<file path="src/rtl/mem_bus_arbiter_if.sv">
// Signal bundle between two line-level requesters, the memory-side line bus and the arbiter.
// The master modport is the arbiter's view. The slave modport is the view of the requesters and memory.
interface mem_bus_arbiter_if;
  logic [1:0]  rq0_cmd;
  logic [14:0] rq0_addr;
  logic [15:0] rq0_wdata;
  logic [1:0]  rq1_cmd;
  logic [14:0] rq1_addr;
  logic [15:0] rq1_wdata;
  logic [1:0]  rq_gnt;
  logic [1:0]  rq_beat;
  logic [15:0] rq_rdata;
  logic [1:0]  rq_done;
  logic [1:0]  rq_err;
  logic [1:0]  mem_cmd_o;
  logic [14:0] mem_addr_o;
  logic [15:0] mem_wdata_o;
  logic [1:0]  mem_cmd_i;
  logic [15:0] mem_rdata_i;

  modport master (
    input  rq0_cmd, rq0_addr, rq0_wdata,
    input  rq1_cmd, rq1_addr, rq1_wdata,
    input  mem_cmd_i, mem_rdata_i,
    output rq_gnt, rq_beat, rq_rdata, rq_done, rq_err,
    output mem_cmd_o, mem_addr_o, mem_wdata_o
  );

  modport slave (
    output rq0_cmd, rq0_addr, rq0_wdata,
    output rq1_cmd, rq1_addr, rq1_wdata,
    output mem_cmd_i, mem_rdata_i,
    input  rq_gnt, rq_beat, rq_rdata, rq_done, rq_err,
    input  mem_cmd_o, mem_addr_o, mem_wdata_o
  );
endinterface

</file>
<file path="src/rtl/mem_bus_arbiter.sv">
// Two-requester arbiter for the memory line bus. It serialises whole-line READ_LINE and WRITE_LINE
// transactions with round-robin tie-break and a response timeout.
module mem_bus_arbiter #(
  parameter int BEATS   = 8,
  parameter int TIMEOUT = 255
) (
  input  logic              clk,
  input  logic              RESET,
  mem_bus_arbiter_if.master bus
);

  localparam int             BW           = (BEATS > 1) ? $clog2(BEATS) : 1;
  localparam logic [BW-1:0]  LAST_BEAT    = BW'(BEATS - 1);
  localparam logic [7:0]     TMO_LIMIT    = 8'(TIMEOUT);
  localparam logic [1:0]     CMD_RESPONSE = 2'd1;

  typedef enum logic [2:0] {
    S_IDLE,
    S_ISSUE,
    S_WDATA,
    S_WAIT,
    S_RDATA
  } state_e;

  state_e          state_q;
  logic            owner_q;
  logic            is_write_q;
  logic            rr_q;
  logic [14:0]     addr_q;
  logic [BW-1:0]   beat_q;
  logic [7:0]      tmo_q;

  logic            rq0_vld;
  logic            rq1_vld;
  logic            gnt_idx_d;
  logic            rsp;
  logic            last_beat;
  logic            tmo_hit;
  logic [1:0]      owner_oh;

  // Commands 2 and 3 are the only valid requests. Bit 1 alone separates them from NOP and 1.
  assign rq0_vld   = bus.rq0_cmd[1];
  assign rq1_vld   = bus.rq1_cmd[1];
  // On a tie, the requester that is not rr_q wins.
  assign gnt_idx_d = rq1_vld & (~rq0_vld | ~rr_q);
  assign rsp       = (bus.mem_cmd_i == CMD_RESPONSE);
  assign last_beat = (beat_q == LAST_BEAT);
  assign tmo_hit   = (tmo_q == TMO_LIMIT);
  assign owner_oh  = owner_q ? 2'b10 : 2'b01;

  // NOTE: sequential state uses non-blocking assignments only, so every register samples
  // pre-edge values and the update order inside this block does not matter.
  always_ff @(posedge clk or negedge RESET) begin
    if (!RESET) begin
      state_q    <= S_IDLE;
      owner_q    <= 1'b0;
      is_write_q <= 1'b0;
      rr_q       <= 1'b1;
      addr_q     <= '0;
      beat_q     <= '0;
      tmo_q      <= '0;
    end else begin
      case (state_q)
        S_IDLE: begin
          if (rq0_vld || rq1_vld) begin
            owner_q    <= gnt_idx_d;
            is_write_q <= gnt_idx_d ? bus.rq1_cmd[0] : bus.rq0_cmd[0];
            addr_q     <= gnt_idx_d ? bus.rq1_addr : bus.rq0_addr;
            if (rq0_vld && rq1_vld) rr_q <= gnt_idx_d;
            beat_q     <= '0;
            tmo_q      <= '0;
            state_q    <= S_ISSUE;
          end
        end
        S_ISSUE: state_q <= is_write_q ? S_WDATA : S_WAIT;
        S_WDATA: begin
          if (last_beat) begin
            beat_q  <= '0;
            state_q <= S_WAIT;
          end else begin
            beat_q  <= beat_q + BW'(1);
          end
        end
        S_WAIT: begin
          tmo_q <= tmo_q + 8'd1;
          if (rsp) begin
            if (is_write_q || last_beat) begin
              state_q <= S_IDLE;
            end else begin
              beat_q  <= BW'(1);
              state_q <= S_RDATA;
            end
          end else if (tmo_hit) begin
            state_q <= S_IDLE;
          end
        end
        S_RDATA: begin
          beat_q <= beat_q + BW'(1);
          if (last_beat) state_q <= S_IDLE;
        end
        default: state_q <= S_IDLE;
      endcase
    end
  end

  // NOTE: every output gets a default before the case, so no path can leave one unassigned
  // and infer a latch.
  always_comb begin
    bus.rq_gnt      = '0;
    bus.rq_beat     = '0;
    bus.rq_rdata    = '0;
    bus.rq_done     = '0;
    bus.rq_err      = '0;
    bus.mem_cmd_o   = '0;
    bus.mem_addr_o  = '0;
    bus.mem_wdata_o = '0;
    case (state_q)
      S_ISSUE: begin
        bus.rq_gnt     = owner_oh;
        bus.mem_cmd_o  = {1'b1, is_write_q};
        bus.mem_addr_o = addr_q;
      end
      S_WDATA: begin
        bus.rq_beat     = owner_oh;
        bus.mem_wdata_o = owner_q ? bus.rq1_wdata : bus.rq0_wdata;
      end
      S_WAIT: begin
        if (rsp) begin
          if (is_write_q) begin
            bus.rq_done = owner_oh;
          end else begin
            bus.rq_beat  = owner_oh;
            bus.rq_rdata = bus.mem_rdata_i;
            if (last_beat) bus.rq_done = owner_oh;
          end
        end else if (tmo_hit) begin
          bus.rq_done = owner_oh;
          bus.rq_err  = owner_oh;
        end
      end
      S_RDATA: begin
        bus.rq_beat  = owner_oh;
        bus.rq_rdata = bus.mem_rdata_i;
        if (last_beat) bus.rq_done = owner_oh;
      end
      default: ;
    endcase
  end

endmodule
</file>
<file path="src/flat_wrapper.sv">
// flat-port wrapper written by rule: the top's interface ports become plain ports
module mem_bus_arbiter_flat 
#(
  parameter int BEATS   = 8,
  parameter int TIMEOUT = 255
)
  (clk, RESET, bus_rq0_cmd, bus_rq0_addr, bus_rq0_wdata, bus_rq1_cmd, bus_rq1_addr, bus_rq1_wdata, bus_mem_cmd_i, bus_mem_rdata_i, bus_rq_gnt, bus_rq_beat, bus_rq_rdata, bus_rq_done, bus_rq_err, bus_mem_cmd_o, bus_mem_addr_o, bus_mem_wdata_o);
  mem_bus_arbiter_if bus_i ();
  input  logic clk;
  input  logic RESET;
  input wire logic [$bits(bus_i.rq0_cmd)-1:0] bus_rq0_cmd;
  input wire logic [$bits(bus_i.rq0_addr)-1:0] bus_rq0_addr;
  input wire logic [$bits(bus_i.rq0_wdata)-1:0] bus_rq0_wdata;
  input wire logic [$bits(bus_i.rq1_cmd)-1:0] bus_rq1_cmd;
  input wire logic [$bits(bus_i.rq1_addr)-1:0] bus_rq1_addr;
  input wire logic [$bits(bus_i.rq1_wdata)-1:0] bus_rq1_wdata;
  input wire logic [$bits(bus_i.mem_cmd_i)-1:0] bus_mem_cmd_i;
  input wire logic [$bits(bus_i.mem_rdata_i)-1:0] bus_mem_rdata_i;
  output wire logic [$bits(bus_i.rq_gnt)-1:0] bus_rq_gnt;
  output wire logic [$bits(bus_i.rq_beat)-1:0] bus_rq_beat;
  output wire logic [$bits(bus_i.rq_rdata)-1:0] bus_rq_rdata;
  output wire logic [$bits(bus_i.rq_done)-1:0] bus_rq_done;
  output wire logic [$bits(bus_i.rq_err)-1:0] bus_rq_err;
  output wire logic [$bits(bus_i.mem_cmd_o)-1:0] bus_mem_cmd_o;
  output wire logic [$bits(bus_i.mem_addr_o)-1:0] bus_mem_addr_o;
  output wire logic [$bits(bus_i.mem_wdata_o)-1:0] bus_mem_wdata_o;
  assign bus_i.rq0_cmd = bus_rq0_cmd;
  assign bus_i.rq0_addr = bus_rq0_addr;
  assign bus_i.rq0_wdata = bus_rq0_wdata;
  assign bus_i.rq1_cmd = bus_rq1_cmd;
  assign bus_i.rq1_addr = bus_rq1_addr;
  assign bus_i.rq1_wdata = bus_rq1_wdata;
  assign bus_i.mem_cmd_i = bus_mem_cmd_i;
  assign bus_i.mem_rdata_i = bus_mem_rdata_i;
  assign bus_rq_gnt = bus_i.rq_gnt;
  assign bus_rq_beat = bus_i.rq_beat;
  assign bus_rq_rdata = bus_i.rq_rdata;
  assign bus_rq_done = bus_i.rq_done;
  assign bus_rq_err = bus_i.rq_err;
  assign bus_mem_cmd_o = bus_i.mem_cmd_o;
  assign bus_mem_addr_o = bus_i.mem_addr_o;
  assign bus_mem_wdata_o = bus_i.mem_wdata_o;
  mem_bus_arbiter #(.BEATS(BEATS), .TIMEOUT(TIMEOUT)) u_core (.clk(clk), .RESET(RESET), .bus(bus_i));
endmodule
</file>
<file path="config.mk">
export PLATFORM = asap7
export DESIGN_NAME = mem_bus_arbiter_flat
export DESIGN_NICKNAME = d
export VERILOG_FILES = /design/src/rtl/mem_bus_arbiter_if.sv /design/src/rtl/mem_bus_arbiter.sv /design/src/flat_wrapper.sv
export SDC_FILE = /design/constraint.sdc
export NUM_CORES = 1
export LEC_CHECK = 0
export BUFFER_PORTS_ARGS = -buffer_cell BUFx2_ASAP7_75t_R
export CAP_MARGIN = 10
export CORE_MARGIN = 1.2
export CORE_UTILIZATION = 49
export CORNER = WC
export DETAILED_ROUTE_END_ITERATION = 6
export PLACE_DENSITY = 0.9
export SLEW_MARGIN = 20
export SYNTH_ARGS = -nofsm -noshare
export SYNTH_HDL_FRONTEND = slang
export SYNTH_SLANG_ARGS = --single-unit
export TNS_END_PERCENT = 30
</file>
<file path="constraint.sdc">
# times in ps, capacitances in fF
create_clock -name clk -period 500 [get_ports clk]
set_input_delay 100 -clock clk [delete_from_list [all_inputs] [get_ports clk]]
set_output_delay 100 -clock clk [all_outputs]
set_load 5 [all_outputs]
</file>
Word level (Yosys, flattened, before mapping)

Cells that the tools add are included.

Add/sub/neg operators: 2
Equality and inequality tests: 13
Mux-type cells: 36
Bitwise operators: 4
Reductions and logical operators: 12

Operator list:

| kind                                                                    | number |
|---|---|
| 16-bit two-way mux                                                      | 4 |
| 16-bit one-hot mux with 2 select lines                                  | 1 |
| 15-bit two-way mux                                                      | 2 |
| 3-bit two-way mux                                                       | 10 |
| 2-bit two-way mux                                                       | 11 |
| 8-bit one-hot mux with 2 select lines                                   | 1 |
| 3-bit one-hot mux with 5 select lines                                   | 1 |
| 3-bit one-hot mux with 4 select lines                                   | 1 |
| 8-bit by 1-bit adder with 8-bit output, second input constant           | 1 |
| 8-bit == test, second input constant                                    | 1 |
| 8-bit two-way mux                                                       | 1 |
| 2-bit by 1-bit inequality test with 1-bit output, second input constant | 4 |
| 2-bit one-hot mux with 2 select lines                                   | 2 |
| 4-bit AND reduction                                                     | 2 |
| 3-bit by 2-bit == test with 1-bit output, second input constant         | 2 |
| 3-bit == test, second input constant                                    | 2 |
| 2-bit AND reduction                                                     | 2 |
| 4-bit nonzero test                                                      | 1 |
| 3-bit by 1-bit adder with 3-bit output, second input constant           | 1 |
| 3-bit by 1-bit == test with 1-bit output, second input constant         | 1 |
| 3-bit zero test                                                         | 1 |
| 3-bit by 1-bit inequality test with 1-bit output, second input constant | 1 |
| 3-bit AND reduction                                                     | 1 |
| 2-bit by 1-bit == test with 1-bit output, second input constant         | 1 |
| other kinds (9)                                                         | 12 |

Flip-flop bits (word level): 32
Logic and storage cells: 74

Logic depth before layout (Yosys ltp)

Gate-level depths: netlist (run 1).

Depth after elaboration: 5
Depth in mapped cells: 7
Gate-level depth less buffers: 4

Worst setup path after synthesis (run 1)

No wires, ideal clock.

Path kind: register -> output
From: reg u_core.state_q[2]
To: out bus_mem_addr_o[10]
Data arrival time: 357.0 ps
Setup slack: 43.0 ps
Cell stages (with the launch flop): 7
Buffers on the path: 3
Cells stage by stage: DFFASRHQNx1 BUFx3 INVx1 OR3x1 BUFx3 BUFx3 NOR2x1

Cells in the longest elaborated chain, start to end: 2

RTL lines:

| what                                     | RTL line               | text |
|---|---|---|
| start: declaration                       | mem_bus_arbiter.sv:25  | `state_e state_q;` |
| start signal: assignment                 | mem_bus_arbiter.sv:75  | `S_ISSUE: state_q <= is_write_q ? S_WDATA : S_WAIT;` |
| 3-bit by 1-bit == test with 1-bit output | mem_bus_arbiter.sv:117 | `case (state_q)` |
| 15-bit two-way mux                       | mem_bus_arbiter.sv:117 |  |
| end: declaration                         | flat_wrapper.sv:25     | `output wire logic [$bits(bus_i.mem_addr_o)-1:0] bus_mem_addr_o;` |

No other way between the ends.

Final worst setup path (run 1)

From: reg u_core.state_q[1]
To: out bus_rq_rdata[9]

Cells in the longest elaborated chain, start to end: 2

RTL lines:

| what                                                                             | RTL line               | text |
|---|---|---|
| 3-bit == test / 3-bit by 2-bit == test with 1-bit output (equally long branches) | mem_bus_arbiter.sv:117 |  |
| 16-bit one-hot mux with 2 select lines (*)                                       | mem_bus_arbiter.sv:117 |  |
| end: declaration                                                                 | flat_wrapper.sv:21     | `output wire logic [$bits(bus_i.rq_rdata)-1:0] bus_rq_rdata;` |

Mark *: on every way between the ends. The rest lies on a longest branch, timed or not.

==> metrics.txt, run 1 <==
# TYPE chip_impl_metric gauge
chip_impl_metric{name="cts_num_sinks",unit=""} 32
chip_impl_metric{name="post-dp-hpwl",unit="um"} 795
chip_impl_info{name="critPathLaunchType",value="register"} 1
chip_impl_metric{name="top_level_ports",unit=""} 143
chip_impl_info{name="path_class",value="reg2out"} 1
chip_impl_metric{name="residual_drc",unit=""} 0
chip_impl_metric{name="report.power.total",unit="uW"} 479
chip_impl_info{name="violations",value="setup timing"} 1
chip_impl_metric{name="finalHoldWorstSlack",unit="ps"} 35.8
chip_impl_metric{name="pwr-share-comb",unit="%"} 68.3
chip_impl_metric{name="final-max-slew-violation-count",unit=""} 0
chip_impl_metric{name="chipWidth",unit="um"} 11.2
chip_impl_metric{name="synth_seq_area_share",unit="%"} 31.7
chip_impl_info{name="outcome",value="finished, violations left"} 1
chip_impl_metric{name="setup_viol_count_final",unit=""} 57
chip_impl_metric{name="timing.clock.skew",unit="ps"} 6.89
chip_impl_info{name="clock_tree_from_tritoncts",value="built"} 1
chip_impl_info{name="cts.root.buffer_cell",value="BUFx2"} 1
chip_impl_metric{name="core-area",unit="um^2"} 75.6
chip_impl_metric{name="via_count",unit=""} 3566
chip_impl_metric{name="cts.path.max_buffers",unit=""} 2
chip_impl_metric{name="global_routing_usage_summed_across_all_routing_layers",unit="%"} 9.80
chip_impl_metric{name="detail_route.wirelength.m2",unit="um"} 333
chip_impl_metric{name="dr.pass1.iters",unit=""} 4
chip_impl_info{name="mostFrequentLayoutCell",value="BUFx2"} 1
chip_impl_metric{name="synth_cell_types",unit=""} 36
chip_impl_metric{name="cts_buffers",unit=""} 5
chip_impl_metric{name="switching_share",unit="%"} 46.9
chip_impl_metric{name="h-tree-depth",unit=""} 2
chip_impl_metric{name="cp.required",unit="ps"} 400
chip_impl_metric{name="syn_area_per_cell",unit="um^2"} 0.129
chip_impl_metric{name="cellInternalPower",unit="uW"} 254
chip_impl_info{name="critical_path.cell_chain",value="BUFx3 > NOR2x2 > AND4x2 > AO21x2 > AND2x2 > BUFx6f"} 1
chip_impl_metric{name="post-route-period-util",unit="%"} 106
chip_impl_info{name="grt_setup_unrepaired",value="true"} 1
chip_impl_metric{name="start_util",unit="%"} 50.6
chip_impl_metric{name="fp.dieArea",unit="um^2"} 126
chip_impl_metric{name="post_drt_via_cell_ratio",unit=""} 6.56
chip_impl_metric{name="total_switching_power",unit="uW"} 224
chip_impl_metric{name="grt.overflow.total",unit=""} 0
chip_impl_metric{name="dp_worst_slack",unit="ps"} 23.7
chip_impl_metric{name="count_of_input_and_output_buffers",unit=""} 142
chip_impl_metric{name="layout_overhead_on_the_synthesized_area",unit="%"} 42.2
chip_impl_metric{name="gp_congestion",unit=""} 0.598
chip_impl_metric{name="least_margin_pin_slew",unit="ps"} 144
chip_impl_metric{name="critPathArrivalTime",unit="ps"} 432
chip_impl_metric{name="clock_latency",unit="ps"} 76
chip_impl_metric{name="ys_async_sr_fraction",unit="%"} 100
chip_impl_metric{name="detail_route.wirelength",unit="mm"} 1.02
chip_impl_info{name="netlist.top_cell.by_area",value="DFFASRHQNx1"} 1
chip_impl_metric{name="report.final.hold_viol_count",unit=""} 0
chip_impl_metric{name="cpPeakStageDelay",unit="ps"} 105
chip_impl_metric{name="timing.slew.headroom",unit="%"} 54.9
chip_impl_metric{name="stdcell_area",unit="um^2"} 54.4
chip_impl_metric{name="drtIter0Drc",unit=""} 79
chip_impl_metric{name="postSynthCellCount",unit=""} 296
chip_impl_metric{name="layout-drive-gt1-share",unit="%"} 57.5
chip_impl_metric{name="grt.m2_usage",unit="%"} 21.1
chip_impl_metric{name="synth_top_area_share",unit="%"} 31.7
chip_impl_metric{name="globalRoutem3Util",unit="%"} 19.2
chip_impl_metric{name="seqPwrFrac",unit="%"} 24.2
chip_impl_metric{name="r2r_setup_slack",unit="ps"} 68
chip_impl_metric{name="timing.final.crit_period",unit="ps"} 532
chip_impl_info{name="crit_family",value="simple AND/OR/NAND/NOR gates"} 1
chip_impl_metric{name="total_leakage_power",unit="uW"} 0.726
chip_impl_metric{name="max_cap_violations",unit=""} 0
chip_impl_metric{name="post_dp_cell_area",unit="um^2"} 50.8
chip_impl_info{name="busiest_layer",value="M2"} 1
chip_impl_metric{name="first_global_vias",unit=""} 3478
chip_impl_info{name="synth-main-ff-cell",value="DFFASRHQNx1"} 1
chip_impl_metric{name="antenna_fix_cells",unit=""} 0
chip_impl_metric{name="synth.cell_area",unit="um^2"} 38.2
chip_impl_metric{name="synth.yosys.warnings",unit=""} 1
chip_impl_metric{name="dp_cells",unit=""} 527
chip_impl_metric{name="final_cell_count_no_fill",unit=""} 544
chip_impl_metric{name="routed-wl-m3",unit="um"} 479
chip_impl_info{name="holdCritPathClass",value="in2async"} 1
chip_impl_metric{name="ir_worst_vdd",unit="mV"} 3.15
chip_impl_metric{name="share_clk_of_total_power",unit="%"} 7.5
chip_impl_metric{name="crit_path_max_fanout",unit=""} 8
chip_impl_metric{name="pin_count_of_the_biggest_net_entering_global_routing",unit=""} 22
chip_impl_metric{name="cell_rows",unit=""} 32
chip_impl_metric{name="synth-seq-cells",unit=""} 32
chip_impl_metric{name="drt.antenna.violating_nets",unit=""} 0
chip_impl_metric{name="achievable-frequency",unit="MHz"} 1880
chip_impl_info{name="crit_slowest_cell",value="DFFASRHQNx1"} 1
chip_impl_metric{name="post_drt_wl_per_cell",unit="um"} 1.87
chip_impl_metric{name="cts.clk_slew.worst_paths",unit="ps"} 46
chip_impl_metric{name="grt_first_pass_wirelength",unit="mm"} 1.62
chip_impl_metric{name="power_density",unit="mW/mm^2"} 8810
chip_impl_info{name="final_cell_mix",value="BUFx2, AND2x2, DFFASRHQNx1, TIEHIx1, AO21x1"} 1
chip_impl_info{name="critical_path.endpoint_type",value="output pin"} 1
chip_impl_metric{name="gr-usage-m4",unit="%"} 4.24
chip_impl_metric{name="dieHeight",unit="um"} 11.2
chip_impl_metric{name="detailroute.wirelength.m4",unit="um"} 136
chip_impl_metric{name="critPathBufInv",unit=""} 2
chip_impl_info{name="synthTopCellsByArea",value="DFFASRHQNx1, AND2x2, AOI211x1"} 1
chip_impl_metric{name="worst_slack",unit="ps"} -32.5
chip_impl_metric{name="final_net_count",unit=""} 566
==> area by class of cell <==
class | instances | area [um^2]
inverter | 19 | 0.846
tie | 32 | 1.40
clock buffer | 7 | 0.642
timing repair buffer | 171 | 14.3
sequential | 32 | 12.1
multi-input combinational | 219 | 23.2
fill | 377 | 21.2
tap | 64 | 1.87
==> cells by family (layout without fill, tap and decap cells) <==
kind of cell / Yosys count / in the layout / share of synthesized area, %
compound gates: 100 / 101 / 31.0
other cells: 1 / 32 / 0.114
flops: 32 / 32 / 31.7
buf+inv: 45 / 197 / 8.66
simple gates: 116 / 116 / 27.6
xor+xnor: 2 / 2 / 0.839
==> stage by stage <==
stage / util [%] / TNS [ps]
after floorplan: - / 0
after global placement: 67.2 / 0
after detailed placement: 67.2 / 0
after CTS: 71.5 / -533
after global routing: 71.9 / -1865
final: 71.9 / -1020
==> timing repair <==
item | CTS | global route
setup buffers | 9 | 0
pin swaps | 22 | 4
cloned | 1 | 0
resized for setup | 78 | 6
hold buffers | 0 | 0
endpoints found under the setup margin | 57 | 57
==> worst paths after layout <==
path / start / endpoint / cells after the start
worst max register to register: u_core.state_q[2] / u_core.addr_q[5] / 6
min in group clk: bus_rq0_addr[8] / u_core.addr_q[8] / 3
worst min register to register: u_core.addr_q[1] / u_core.addr_q[1] / 1
worst min-delay path: RESET / u_core.addr_q[1] / 1
max in group asynchronous: RESET / u_core.state_q[1] / 2
worst max-delay path: u_core.state_q[1] / bus_rq_rdata[9] / 6
==> cells in the mapped netlist (2+ instances only) <==
library cell  instances
AND4x1                6
NOR2x1               23
BUFx2                12
AO21x1               30
BUFx3                 7
DFFASRHQNx1          32
AOI21x1              19
OAI21x1               4
AND3x1                7
OR5x1                 2
AOI211x1             16
OA211x2              19
OA21x2                4
OR4x1                 3
BUFx6f                6
INVx1                19
OR2x2                 4
OR3x1                 5
AND2x2               56
NAND2x1               5
AO32x1                2
==> routing by layer <==
layer	vias up	share of wire [%]
M7	-	0
M3	288	47
M2	1839	33
M6	0	0
M1	1363	-
M4	76	13
M5	0	6.6
==> sequential cells by signal, summed over array words and instances, names as in the netlist <==
register and cells:
u_core.owner_q 1, u_core.state_q 3, u_core.tmo_q 8, u_core.rr_q 1, u_core.is_write_q 1, u_core.beat_q 3, u_core.addr_q 15
==> power by group through the flow <==
| stage | Sequential [uW] | Combinational [uW] | Clock (uW) |
|---|---|---|---|
| final | 116 | 327 | 35.9 |
| after global placement | 120 | 298 | 0 |
| after floorplan | 118 | 255 | 0 |
| after detailed placement | 120 | 302 | 0 |
| after CTS | 116 | 323 | 35.6 |
| after global routing | 118 | 342 | 37.2 |
No activity file was read; power rests on OpenSTA's default activity.
==> run 2, diff against run 1 <==
==> constraint.sdc (replaced) <==
# times in ps, capacitances in fF
create_clock -name clk -period 595 [get_ports clk]
set_input_delay 119 -clock clk [delete_from_list [all_inputs] [get_ports clk]]
set_output_delay 119 -clock clk [all_outputs]
set_load 5 [all_outputs]
==> run 2 against run 1 <==
Effect of this change: the flow now finishes without violations; critical path depth shrank 1; first-iteration DRC count up 3.8%; die area unchanged; clock skew increased by 0.20 ps; clock power decreased by 12%; critical path type unchanged; largest cell class unchanged.
==> metrics.txt, run 2 (same netlist as run 1, synthesis figures left out) <==
# TYPE chip_impl_metric gauge
chip_impl_metric{name="post-route-period-util",unit="%"} 97.5
chip_impl_metric{name="count_of_input_and_output_buffers",unit=""} 142
chip_impl_metric{name="cts_num_sinks",unit=""} 32
chip_impl_metric{name="dieHeight",unit="um"} 11.2
chip_impl_info{name="final_cell_mix",value="BUFx2, AND2x2, DFFASRHQNx1, TIEHIx1, AO21x1"} 1
chip_impl_info{name="outcome",value="finished, final reports clean"} 1
chip_impl_metric{name="fp.dieArea",unit="um^2"} 126
chip_impl_metric{name="residual_drc",unit=""} 0
chip_impl_metric{name="final-max-slew-violation-count",unit=""} 0
chip_impl_metric{name="top_level_ports",unit=""} 143
chip_impl_metric{name="cpPeakStageDelay",unit="ps"} 138
chip_impl_metric{name="report.final.hold_viol_count",unit=""} 0
chip_impl_metric{name="finalHoldWorstSlack",unit="ps"} 71.7
chip_impl_metric{name="drt.antenna.violating_nets",unit=""} 0
chip_impl_metric{name="layout_overhead_on_the_synthesized_area",unit="%"} 36.6
chip_impl_metric{name="start_util",unit="%"} 50.6
chip_impl_metric{name="h-tree-depth",unit=""} 2
chip_impl_info{name="path_class",value="reg2out"} 1
chip_impl_info{name="critical_path.cell_chain",value="INVx1 > OR3x1 > BUFx3 > NOR2x1 > BUFx2"} 1
chip_impl_metric{name="clock_latency",unit="ps"} 76
chip_impl_metric{name="total_leakage_power",unit="uW"} 0.625
chip_impl_metric{name="pin_count_of_the_biggest_net_entering_global_routing",unit=""} 33
chip_impl_metric{name="timing.final.crit_period",unit="ps"} 580
chip_impl_metric{name="post_drt_via_cell_ratio",unit=""} 6.47
chip_impl_metric{name="via_count",unit=""} 3476
chip_impl_metric{name="layout-drive-gt1-share",unit="%"} 56.4
chip_impl_info{name="critPathLaunchType",value="register"} 1
chip_impl_metric{name="post-dp-hpwl",unit="um"} 782
chip_impl_metric{name="core-area",unit="um^2"} 75.6
chip_impl_metric{name="grt.overflow.total",unit=""} 0
chip_impl_info{name="crit_slowest_cell",value="DFFASRHQNx1"} 1
chip_impl_metric{name="dr.pass1.iters",unit=""} 4
chip_impl_metric{name="largest_register_ff_count",unit=""} 15
chip_impl_metric{name="detail_route.wirelength",unit="um"} 965
chip_impl_metric{name="antenna_fix_cells",unit=""} 0
chip_impl_info{name="grt_setup_unrepaired",value="true"} 1
chip_impl_metric{name="gp_congestion",unit=""} 0.561
chip_impl_metric{name="cts.clk_slew.worst_paths",unit="ps"} 46
chip_impl_metric{name="cell_rows",unit=""} 32
chip_impl_metric{name="cts_buffers",unit=""} 5
chip_impl_info{name="mostFrequentLayoutCell",value="BUFx2"} 1
chip_impl_info{name="holdCritPathClass",value="in2reg"} 1
chip_impl_metric{name="report.power.total",unit="uW"} 391
chip_impl_metric{name="drtIter0Drc",unit=""} 82
chip_impl_metric{name="power_density",unit="mW/mm^2"} 7500
chip_impl_metric{name="final_util",unit="%"} 69.1
chip_impl_metric{name="least_margin_pin_slew",unit="ps"} 224
chip_impl_metric{name="global_routing_usage_summed_across_all_routing_layers",unit="%"} 9.26
chip_impl_metric{name="first_global_vias",unit=""} 3361
chip_impl_metric{name="crit_path_max_fanout",unit=""} 19
chip_impl_metric{name="max_cap_violations",unit=""} 0
chip_impl_metric{name="timing.slew.headroom",unit="%"} 30.0
chip_impl_metric{name="chipWidth",unit="um"} 11.2
chip_impl_metric{name="achievable-frequency",unit="MHz"} 1720
chip_impl_metric{name="setup_viol_count_final",unit=""} 0
chip_impl_metric{name="timing.clock.skew",unit="ps"} 7.09
chip_impl_metric{name="setup-tns-final",unit="ps"} 0
chip_impl_info{name="critical_path.endpoint_type",value="output pin"} 1
chip_impl_info{name="cts.root.buffer_cell",value="BUFx2"} 1
chip_impl_metric{name="final_net_count",unit=""} 559
chip_impl_info{name="largest-register",value="u_core.addr_q"} 1
chip_impl_metric{name="cp.required",unit="ps"} 476
chip_impl_metric{name="ir_worst_vdd",unit="mV"} 2.09
chip_impl_info{name="layout_top_registers",value="u_core.addr_q: 15 flops, u_core.tmo_q: 8 flops"} 1
chip_impl_metric{name="critPathArrivalTime",unit="ps"} 461
chip_impl_metric{name="post_drt_wl_per_cell",unit="um"} 1.80
chip_impl_info{name="clock_tree_from_tritoncts",value="built"} 1
chip_impl_metric{name="cts.path.max_buffers",unit=""} 2
chip_impl_metric{name="grt_first_pass_wirelength",unit="mm"} 1.52
-- run 2: area by class of cell --
| type | instances | area [um^2] |
|---|---|---|
| tie | 32 | 1.40 |
| tap | 64 | 1.87 |
| inverter | 19 | 0.831 |
| clock buffer | 7 | 0.714 |
| multi-input combinational | 219 | 22.9 |
| fill | 398 | 23.4 |
| timing repair buffer | 164 | 12.3 |
| sequential | 32 | 12.1 |
-- run 2: path summary, 6_finish.rpt --
check                                  startpoint  depth (start not counted)                  to  slack [ps]
max in group asynchronous                   RESET                          1         u_core.rr_q         416
min in group asynchronous                   RESET                          1    u_core.addr_q[0]          75
worst min register to register  u_core.addr_q[10]                          1   u_core.addr_q[10]          87
worst max register to register  u_core.state_q[0]                          6   u_core.addr_q[12]         125
worst max-delay path            u_core.state_q[1]                          5  bus_mem_addr_o[12]          15
worst min-delay path             bus_rq0_addr[11]                          3   u_core.addr_q[11]          72
-- run 2: per-stage QoR --
stage / instances / cell area, um^2 / setup WS (ps)
after floorplan: 327 / 39.6 / 119
after global placement: 514 / 49.9 / 80.8
after detailed placement: 516 / 50.2 / 72.3
after CTS: 529 / 51.4 / 1.39
after global routing: 537 / 52.2 / -1.77
final: 537 / 52.2 / 14.7
-- run 2: report_power, final --
group / switching (uW) / leakage [uW] / internal, uW
registers: 22.1 / 0.0763 / 79.0
logic: 146 / 0.538 / 112
clock network: 16.0 / 0.0113 / 15.5
-- run 2: critical path, delay by kind of cell (launching register included) --
kind / cells / cell delay, ps
buf+inv: 3 / 169
simple gates: 2 / 70
flops: 1 / 138
-- run 2: timing repair --
action                     in CTS  in global routing
setup buffers                   5                  8
hold buffers                    0                  0
gates cloned                    1                  0
setup endpoints to repair      36                 40
pin swaps                       0                  2
resized for setup               1                  7
-- run 2: per-layer routing --
metal	wire (um)	part of all wire, %	global-route usage (%)
M2	306	32	19.0
M3	442	46	17.8
M4	144	15	4.95
M5	72	7.5	3.69
M6	0	0	0
M7	0	0	0
